$ cat src/rtl/fifo_arb_pkg.sv
`default_nettype none
// ============================================================================
// Module      : fifo_arb_pkg
// Description : Shared types and defaults for the FIFO write-port arbiter.
// Revision    : 1.0 - initial release
// ============================================================================
package fifo_arb_pkg;

    localparam int N_REQ_DEF     = 4;
    localparam int DATA_W_DEF    = 4;
    localparam int MAX_BURST_DEF = 4;
    localparam int STALL_CNT_W   = 8;
    localparam int BURST_CNT_W   = 4;

    typedef enum logic [1:0] {
        IDLE  = 2'd0,
        XFER  = 2'd1,
        STALL = 2'd2
    } arb_state_t;

endpackage
`default_nettype wire

$ cat src/rtl/fifo_wr_arbiter_if.sv
`default_nettype none
// ============================================================================
// Module      : fifo_wr_arbiter_if
// Description : Producer-side request bundle and FIFO write-side signals.
// Revision    : 1.0 - initial release
// ============================================================================
interface fifo_wr_arbiter_if
    import fifo_arb_pkg::*;
#(
    parameter int N_REQ  = N_REQ_DEF,
    parameter int DATA_W = DATA_W_DEF
);
    logic [N_REQ-1:0]        Req;
    logic [N_REQ*DATA_W-1:0] Req_data;
    logic [N_REQ-1:0]        Req_last;
    logic                    Wr_Full;
    logic [N_REQ-1:0]        Grant;
    logic [N_REQ-1:0]        Ack;
    logic [DATA_W-1:0]       Data_in;
    logic                    Wr_en;
    logic                    Busy;
    logic [STALL_CNT_W-1:0]  Stall_cnt;

    modport master (
        output Req, Req_data, Req_last, Wr_Full,
        input  Grant, Ack, Data_in, Wr_en, Busy, Stall_cnt
    );

    modport slave (
        input  Req, Req_data, Req_last, Wr_Full,
        output Grant, Ack, Data_in, Wr_en, Busy, Stall_cnt
    );
endinterface
`default_nettype wire

$ cat src/rtl/fifo_wr_arbiter_rr_pick.sv
`default_nettype none
// ============================================================================
// Module      : rr_pick
// Description : Combinational round-robin picker: first set request at or
//               after the priority pointer, wrapping modulo N_REQ.
// Revision    : 1.0 - initial release
// ============================================================================
module rr_pick #(
    parameter int N_REQ = 4,
    parameter int PTR_W = 2
) (
    input  wire logic [N_REQ-1:0] Req,
    input  wire logic [PTR_W-1:0] ptr,
    output logic      [N_REQ-1:0] Grant_nxt,
    output logic                  any_req
);
    logic [PTR_W:0] w_idx;
    logic           w_found;

    always_comb begin
        Grant_nxt = '0;
        w_found   = 1'b0;
        w_idx     = '0;
        for (int k = 0; k < N_REQ; k++) begin
            // One extra bit of headroom keeps ptr+k from overflowing before the wrap
            w_idx = {1'b0, ptr} + (PTR_W+1)'(k);
            if (w_idx >= (PTR_W+1)'(N_REQ)) begin
                w_idx = w_idx - (PTR_W+1)'(N_REQ);
            end
            if (!w_found && Req[w_idx[PTR_W-1:0]]) begin
                Grant_nxt[w_idx[PTR_W-1:0]] = 1'b1;
                w_found                     = 1'b1;
            end
        end
    end

    assign any_req = |Req;

endmodule
`default_nettype wire

$ cat src/rtl/fifo_wr_arbiter.sv
`default_nettype none
// ============================================================================
// Module      : fifo_wr_arbiter
// Description : Round-robin burst arbiter sharing the FIFO write port.
// Revision    : 1.0 - initial release
// ============================================================================
module fifo_wr_arbiter
    import fifo_arb_pkg::*;
#(
    parameter int N_REQ     = N_REQ_DEF,
    parameter int DATA_W    = DATA_W_DEF,
    parameter int MAX_BURST = MAX_BURST_DEF
) (
    input  wire logic        Wr_clk,
    input  wire logic        reset,
    fifo_wr_arbiter_if.slave bus
);
    localparam int PTR_W = (N_REQ > 1) ? $clog2(N_REQ) : 1;

    arb_state_t             r_state;
    logic [N_REQ-1:0]       r_grant;
    logic [PTR_W-1:0]       r_ptr;
    logic [PTR_W-1:0]       r_owner;
    logic [BURST_CNT_W-1:0] r_burst;
    logic [STALL_CNT_W-1:0] r_stall_cnt;

    logic [N_REQ-1:0]       w_grant_nxt;
    logic                   w_any_req;
    logic [PTR_W-1:0]       w_owner_nxt;
    logic [PTR_W-1:0]       w_ptr_rot;
    logic [BURST_CNT_W-1:0] w_burst_inc;
    logic                   w_req_g;
    logic                   w_last_g;
    logic                   w_wr;
    logic                   w_end;

    rr_pick #(
        .N_REQ (N_REQ),
        .PTR_W (PTR_W)
    ) u_rr_pick (
        .Req       (bus.Req),
        .ptr       (r_ptr),
        .Grant_nxt (w_grant_nxt),
        .any_req   (w_any_req)
    );

    always_comb begin
        w_owner_nxt = '0;
        for (int i = 0; i < N_REQ; i++) begin
            if (w_grant_nxt[i]) begin
                w_owner_nxt = PTR_W'(i);
            end
        end
    end

    assign w_ptr_rot   = (r_owner == PTR_W'(N_REQ-1)) ? '0 : r_owner + 1'b1;
    assign w_burst_inc = r_burst + 1'b1;
    assign w_req_g     = bus.Req[r_owner];
    assign w_last_g    = bus.Req_last[r_owner];
    // A write is gated by reset so the word presented during reset is dropped
    assign w_wr        = reset && (r_state == XFER) && w_req_g && !bus.Wr_Full;
    assign w_end       = w_last_g || (w_burst_inc == BURST_CNT_W'(MAX_BURST));

    assign bus.Wr_en     = w_wr;
    assign bus.Ack       = w_wr ? r_grant : '0;
    assign bus.Data_in   = (reset && (r_state == XFER)) ?
                           bus.Req_data[r_owner*DATA_W +: DATA_W] : '0;
    assign bus.Busy      = reset && (r_state != IDLE);
    assign bus.Grant     = r_grant;
    assign bus.Stall_cnt = r_stall_cnt;

    always_ff @(posedge Wr_clk) begin
        if (!reset) begin
            r_state     <= IDLE;
            r_grant     <= '0;
            r_ptr       <= '0;
            r_owner     <= '0;
            r_burst     <= '0;
            r_stall_cnt <= '0;
        end else begin
            unique case (r_state)
                IDLE: begin
                    if (w_any_req) begin
                        r_grant <= w_grant_nxt;
                        r_owner <= w_owner_nxt;
                        r_burst <= '0;
                        r_state <= XFER;
                    end
                end
                XFER: begin
                    if (!w_req_g) begin
                        r_state <= IDLE;
                        r_grant <= '0;
                        r_ptr   <= w_ptr_rot;
                    end else if (bus.Wr_Full) begin
                        r_state <= STALL;
                    end else begin
                        r_burst <= w_burst_inc;
                        if (w_end) begin
                            r_state <= IDLE;
                            r_grant <= '0;
                            r_ptr   <= w_ptr_rot;
                        end
                    end
                end
                STALL: begin
                    if (r_stall_cnt != '1) begin
                        r_stall_cnt <= r_stall_cnt + 1'b1;
                    end
                    if (!w_req_g) begin
                        r_state <= IDLE;
                        r_grant <= '0;
                        r_ptr   <= w_ptr_rot;
                    end else if (!bus.Wr_Full) begin
                        r_state <= XFER;
                    end
                end
                default: begin
                    r_state <= IDLE;
                    r_grant <= '0;
                end
            endcase
        end
    end

endmodule
`default_nettype wire

$ cat src/flat_wrapper.sv
// flat-port wrapper written by rule: the top's interface ports become plain ports
module fifo_wr_arbiter_flat import fifo_arb_pkg::*;
#(
    parameter int N_REQ     = N_REQ_DEF,
    parameter int DATA_W    = DATA_W_DEF,
    parameter int MAX_BURST = MAX_BURST_DEF
)
  (Wr_clk, reset, bus_Req, bus_Req_data, bus_Req_last, bus_Wr_Full, bus_Grant, bus_Ack, bus_Data_in, bus_Wr_en, bus_Busy, bus_Stall_cnt);
  fifo_wr_arbiter_if #(.N_REQ(N_REQ), .DATA_W(DATA_W)) bus_i ();
  input  wire logic Wr_clk;
  input  wire logic reset;
  input wire logic [$bits(bus_i.Req)-1:0] bus_Req;
  input wire logic [$bits(bus_i.Req_data)-1:0] bus_Req_data;
  input wire logic [$bits(bus_i.Req_last)-1:0] bus_Req_last;
  input wire logic [$bits(bus_i.Wr_Full)-1:0] bus_Wr_Full;
  output wire logic [$bits(bus_i.Grant)-1:0] bus_Grant;
  output wire logic [$bits(bus_i.Ack)-1:0] bus_Ack;
  output wire logic [$bits(bus_i.Data_in)-1:0] bus_Data_in;
  output wire logic [$bits(bus_i.Wr_en)-1:0] bus_Wr_en;
  output wire logic [$bits(bus_i.Busy)-1:0] bus_Busy;
  output wire logic [$bits(bus_i.Stall_cnt)-1:0] bus_Stall_cnt;
  assign bus_i.Req = bus_Req;
  assign bus_i.Req_data = bus_Req_data;
  assign bus_i.Req_last = bus_Req_last;
  assign bus_i.Wr_Full = bus_Wr_Full;
  assign bus_Grant = bus_i.Grant;
  assign bus_Ack = bus_i.Ack;
  assign bus_Data_in = bus_i.Data_in;
  assign bus_Wr_en = bus_i.Wr_en;
  assign bus_Busy = bus_i.Busy;
  assign bus_Stall_cnt = bus_i.Stall_cnt;
  fifo_wr_arbiter #(.N_REQ(N_REQ), .DATA_W(DATA_W), .MAX_BURST(MAX_BURST)) u_core (.Wr_clk(Wr_clk), .reset(reset), .bus(bus_i));
endmodule
$ cat config.mk
export PLATFORM = ihp-sg13g2
export DESIGN_NAME = fifo_wr_arbiter_flat
export DESIGN_NICKNAME = d
export VERILOG_FILES = /design/src/rtl/fifo_arb_pkg.sv /design/src/rtl/fifo_wr_arbiter_if.sv /design/src/rtl/fifo_wr_arbiter_rr_pick.sv /design/src/rtl/fifo_wr_arbiter.sv /design/src/flat_wrapper.sv
export SDC_FILE = /design/constraint.sdc
export NUM_CORES = 1
export LEC_CHECK = 0
export BUFFER_PORTS_ARGS = -buffer_cell sg13g2_buf_1
export CAP_MARGIN = 20
export CELL_PAD_IN_SITES_DETAIL_PLACEMENT = 1
export CELL_PAD_IN_SITES_GLOBAL_PLACEMENT = 1
export CORE_MARGIN = 25
export CORE_UTILIZATION = 37
export DETAILED_ROUTE_END_ITERATION = 16
export PLACE_DENSITY_LB_ADDON = 0.1
export SKIP_LAST_GASP = 1
export SLEW_MARGIN = 20
export SYNTH_ARGS = -nofsm -noshare
export SYNTH_HDL_FRONTEND = slang
export SYNTH_SLANG_ARGS = --single-unit
$ cat constraint.sdc
create_clock -name Wr_clk -period 1.15 [get_ports Wr_clk]
set_clock_uncertainty 0.1 [all_clocks]
set_input_delay 0.23 -clock Wr_clk [delete_from_list [all_inputs] [get_ports Wr_clk]]
set_output_delay 0.23 -clock Wr_clk [all_outputs]
set_load 0.02 [all_outputs]
Word-level counts from Yosys, hierarchy flattened
Index checks and enable logic that the tools add are counted.
{ "op_classes": {"addsub": 10, "n_lt_le_gt_ge": 13, "n_eq_ne": 13, "shift": 1, "n_mux": 59, "bitwise_logic": 3, "n_reduce_logical": 27} }
{ "ops": {"columns": ["operator", "count"], "rows": [
  ["$mux 4", 14],
  ["$mux 2", 17],
  ["$shiftx 16x5->4", 1],
  ["$lt 2x3->1 const B", 5],
  ["$mux 1", 14],
  ["$bmux 1 s2", 6],
  ["$or 4x4->4", 3],
  ["$pmux 4 s3", 1],
  ["$reduce_and 4->1", 3],
  ["$logic_and 1x1->1", 11],
  ["$ge 3x3->1 const B", 3],
  ["$ne 3x3->1 const B", 3],
  ["$add 8x1->8 const B", 1],
  ["$demux 1 s2", 4],
  ["$ge 2x1->1 const B", 4],
  ["$ne 8x8->1 const B", 1],
  ["$pmux 4 s2", 1],
  ["$sub 2x1->2 const B", 4],
  ["$add 2x2->3 const B", 2],
  ["$ne 2x2->1 const B", 3],
  ["$pmux 2 s3", 1],
  ["$reduce_bool 2->1", 3],
  ["$add 4x1->4 const B", 1],
  ["$eq 2x2->1 const B", 2],
  ["other kinds (14)", 18]
]} }
{ "word_totals": {"reg_bits": 22, "input_bits": 27, "out_inout_bits": 22, "wordCells": 132} }

Logic depth before layout (Yosys ltp)
{ "depth": {"word_depth": 17, "depth_mapped": 6, "mapped_depth_nobuf": 5} }

Cells and area by module
A second synthesis with hierarchy kept.
{ "hier_totals": {"cells_unflattened": 200, "hier_area_um2": 2937.4} }
{ "modules_own_cells": {"columns": ["module", "n_inst", "cells_per_inst", "area_each_um2", "seq_area_each_um2"], "rows": [
  ["fifo_wr_arbiter", 1, 178, 2739.7, 1077.8],
  ["rr_pick", 1, 22, 197.8, 0.0]
]} }

Worst setup path after synthesis
OpenSTA, ideal clock, no wires.
{ "synth_path": {"kind": "register to output", "start": "register u_core.r_owner[0]", "end": "output port bus_Ack[0]", "arrival_ns": 1.062, "required_time_ns": 0.820, "path_slack_ns": -0.242, "path_stages_with_launch": 5, "path_buffers": 0, "cell_sequence": "dfrbpq_1 > mux4_1 > and2_1 > nor2b_1 > and2_1"} }
{ "synth_between": {"elab_chain_cells": 5} }
{ "synth_rtl": {"columns": ["element", "line_no", "rtl"], "rows": [
  ["start, declared", "fifo_wr_arbiter.sv:23", "logic [PTR_W-1:0] r_owner;"],
  ["start signal, assigned", "fifo_wr_arbiter.sv:85", "r_owner <= w_owner_nxt;"],
  ["$bmux 1 s2", "fifo_wr_arbiter.sv:58", "assign w_req_g = bus.Req[r_owner];"],
  ["$mux 1 (implied by the code)", "fifo_wr_arbiter.sv:58", null],
  ["$logic_and 1x1->1 (2 in series)", "fifo_wr_arbiter.sv:61", "assign w_wr = reset && (r_state == XFER) && w_req_g && !bus.Wr_Full;"],
  ["via bus_Wr_en", "flat_wrapper.sv:19", "output wire logic [$bits(bus_i.Wr_en)-1:0] bus_Wr_en;"],
  ["$mux 4", "fifo_wr_arbiter.sv:65", "assign bus.Ack = w_wr ? r_grant : '0;"],
  ["end, declared", "flat_wrapper.sv:17", "output wire logic [$bits(bus_i.Ack)-1:0] bus_Ack;"]
]} }
The timed path passes the listed nets, and every way through them passes these cells. The select of a mux whose other input is x is not followed.

Final worst setup path
{ "layout_path": {"start": "register u_core.r_owner[0]", "end": "output port bus_Ack[3]"} }
{ "layout_between": {"elab_chain_cells": 5} }
{ "layout_rtl": {"columns": ["element", "line_no"], "rows": [
  ["$bmux 1 s2", "fifo_wr_arbiter.sv:58"],
  ["$mux 1 (implied by the code)", "fifo_wr_arbiter.sv:58"],
  ["$logic_and 1x1->1 (2 in series)", "fifo_wr_arbiter.sv:61"],
  ["$mux 4", "fifo_wr_arbiter.sv:65"]
]} }
No other way between the ends. The select of a mux whose other input is x is not followed.

==> reports/metrics.csv <==
metric,value,unit
violations,setup timing,
worst-setup-path-type,reg -> out,
layout-drive-gt1-share,18.73,%
sw_frac_of_total,22.78,%
p_switching,0.4496,mW
cts_sinks,22,
powerDensity,507.0,mW/mm^2
netlist.area_leader.share,39.47,%
clk_latency,0.20,ns
post_drt_via_cell_ratio,5.258,
syn_inst,177,
post-synth-top-count-cell,dfrbpq_1,
dp_cells,285,
hold_viol,0,
relSlewSlack,90.99,%
gp_congestion,0.5879,
cts_tree,built,
p_int,1.524,mW
synth.distinct_cells,31,
wl_per_cell,23.56,um
grt_pass1_vias,1760,
period_share,123.9,%
htreeDepth,2,
p_leak,190.4,nW
critical_path.cell_chain,"mux4_1, and2_1, nor2b_2, and2_2, buf_8",
crit_path_start,u_core.r_owner[0],
tap_cells,0,
core,0.007105,mm^2
first_pass_iters,4,
p_seq_share,56.3,%
syn2layout_area_growth,42.59,%
fp.dieH,135.9,um
period_needed,1.424,ns
multi_input_area,0.001613,mm^2
fill_cells,524,
synth_area_per_cell,15.43,um^2
placementRows,22,
drcViolationCount,0,
min_from,bus_Wr_Full,
status,"finished, violations left",
worstSetupStartpointType,flop,
die_w,135.9,um
synthTopCellsByArea,"dfrbpq_1 39%, mux4_1 7.0%, o21ai_1 5.0%",
grt_max_degree,9,
hold_class,in -> reg,
seq_area_frac_synth,39.47,%
antenna_found_initial,0,
cp.required,0.82,ns
dr.first_iter.drc_count,79,
path_max_fanout,5,
worstHoldPathCells,3,
grt_overflow_total,0,
clk_pin_slew_worst_paths,0.05,ns
drv_slew,0,
crit_path_end_kind,output port,
wl,7043,um
setup_ws,-0.2745,ns
n_antenna_cell,0,
initial_core_util,38.43,%
r2r_start,u_core.r_owner[0],
ant_nets,0,
ir_worst_vdd,0.005952,V
max_freq,702.0,MHz
vias,1572,
top_level_ports,49,
rsz0062_at_grt,true,
drv_cap,0,
holdWs,0.2038,ns
p_clk_share,18.3,%
fin_cells,299,
nNetsFinal,325,
synth_ff_type,dfrbpq_1,
crit_arrival,1.09,ns
dpl.hpwl,5826,um
worstMarginPinSlew,0.2260,ns
synthTopCellsByCount,"22 x dfrbpq_1, 18 x nor2_1, 16 x nand2_1",
io_buffers,48,
grtUsageTotal,5.389,%
fanout_violations,0,
cts-buffers-inserted,5,
p_comb_share,25.3,%
synth_top_area_cell,dfrbpq_1,
yosysWarnings,1,
grt_pass1_wl,10940,um
synthesis.area,0.002731,mm^2
cts_root_buffer,buf_4,
setup_viol,17,
cts.path.max_buffers,2,
slowest_delay,0.21,ns
fp.dieArea,0.01847,mm^2
crit_path_top_delay_cell,mux4_1,
ys_ff_latch,22,
r2r_cells,7,
regArea,0.001085,mm^2
==> cells by family (layout without fill, tap and decap cells) <==
logic type / after synthesis / after routing / share of synthesized area, %
AOI/OAI and AO/OA: 36 / 36 / 12.95
DFF: 22 / 22 / 39.47
xor gates and xnor gates: 9 / 9 / 4.784
buffers and inverters: 15 / 116 / 4.186
muxes: 12 / 12 / 11.63
and+or+nand+nor: 82 / 82 / 26.71
other: 1 / 22 / 0.2658
==> power by group through the flow <==
stage	sequential, mW	clock [mW]	combinational [mW]
3_5_place_dp	1.13	0	0.429
6_report	1.11	0.362	0.500
3_3_place_gp	1.12	0	0.418
2_1_floorplan	1.12	0	0.288
5_1_grt	1.12	0.406	0.546
4_1_cts	1.11	0.373	0.472
==> state kept, by name, indices dropped and copies added (netlist names) <==
name	flops
u_core.r_burst	4
u_core.r_ptr	2
u_core.bus.Stall_cnt	8
u_core.r_state	2
u_core.bus.Grant	4
u_core.r_owner	2
==> cell usage in the layout (no fill, tap or decap), types with 6 or more instances in the layout <==
master,instances
buf_1,75
tiehi,22
dfrbpq_1,18
nor2_1,15
o21ai_1,15
nand2_1,14
a21oi_1,14
buf_2,14
inv_1,12
buf_8,9
mux2_1,7
xor2_1,6
buf_4,6
==> stage by stage <==
stage / instance area [um^2] / total power, mW / worst slack [ns] / TNS (ns) / util (%)
after global placement: 3525 / 1.542 / -0.1419 / -1.559 / 49.62
after floorplan: 2896 / 1.411 / -0.1228 / -0.5589 / -
after global routing: 3894 / 2.067 / -0.3364 / -4.267 / 54.80
after detailed placement: 3525 / 1.554 / -0.2112 / -2.167 / 49.62
final: 3894 / 1.974 / -0.2745 / -3.037 / 54.80
after CTS: 3798 / 1.956 / -0.2884 / -3.138 / 53.45
==> critical path: cells and delay by family (launching register included) <==
family                 cells  cell delay [ns]
multiplexers               1             0.21
buffers and inverters      1             0.08
flip-flops                 1             0.20
AND/OR/NAND/NOR            3             0.40
==> metal layers <==
layer   part of all wire [%]  track usage [%]  routed length (um)  up-vias
Metal5                     0                0                   0        -
Metal2                    52            12.82                3694      687
Metal4                   1.5           0.1527                 103        0
Metal3                    46            9.022                3245       22
Metal1                     -                -                   -      863
==> what timing repair did <==
item	4_1_cts	5_1_grt
endpoints found under the setup margin	19	29
resized for setup	25	17
pin swaps	7	5
setup buffers	4	3
hold buffers	0	0
==> final timing paths <==
check / to / slack (ns)
max: bus_Ack[3] / -0.27
max reg2reg: u_core.bus.Grant[0] / -0.14
min reg2reg: u_core.bus.Grant[3] / 0.22
min: u_core.r_state[1] / 0.20
==> cell type report <==
type	instances	area share [%]
multi-input combinational	139	41.43
sequential	22	27.87
clock inverter	2	0.2796
clock buffer	6	2.050
inverter	10	1.398
tie	22	4.101
timing repair buffer	98	22.88
(Power assumes the default switching activity.)
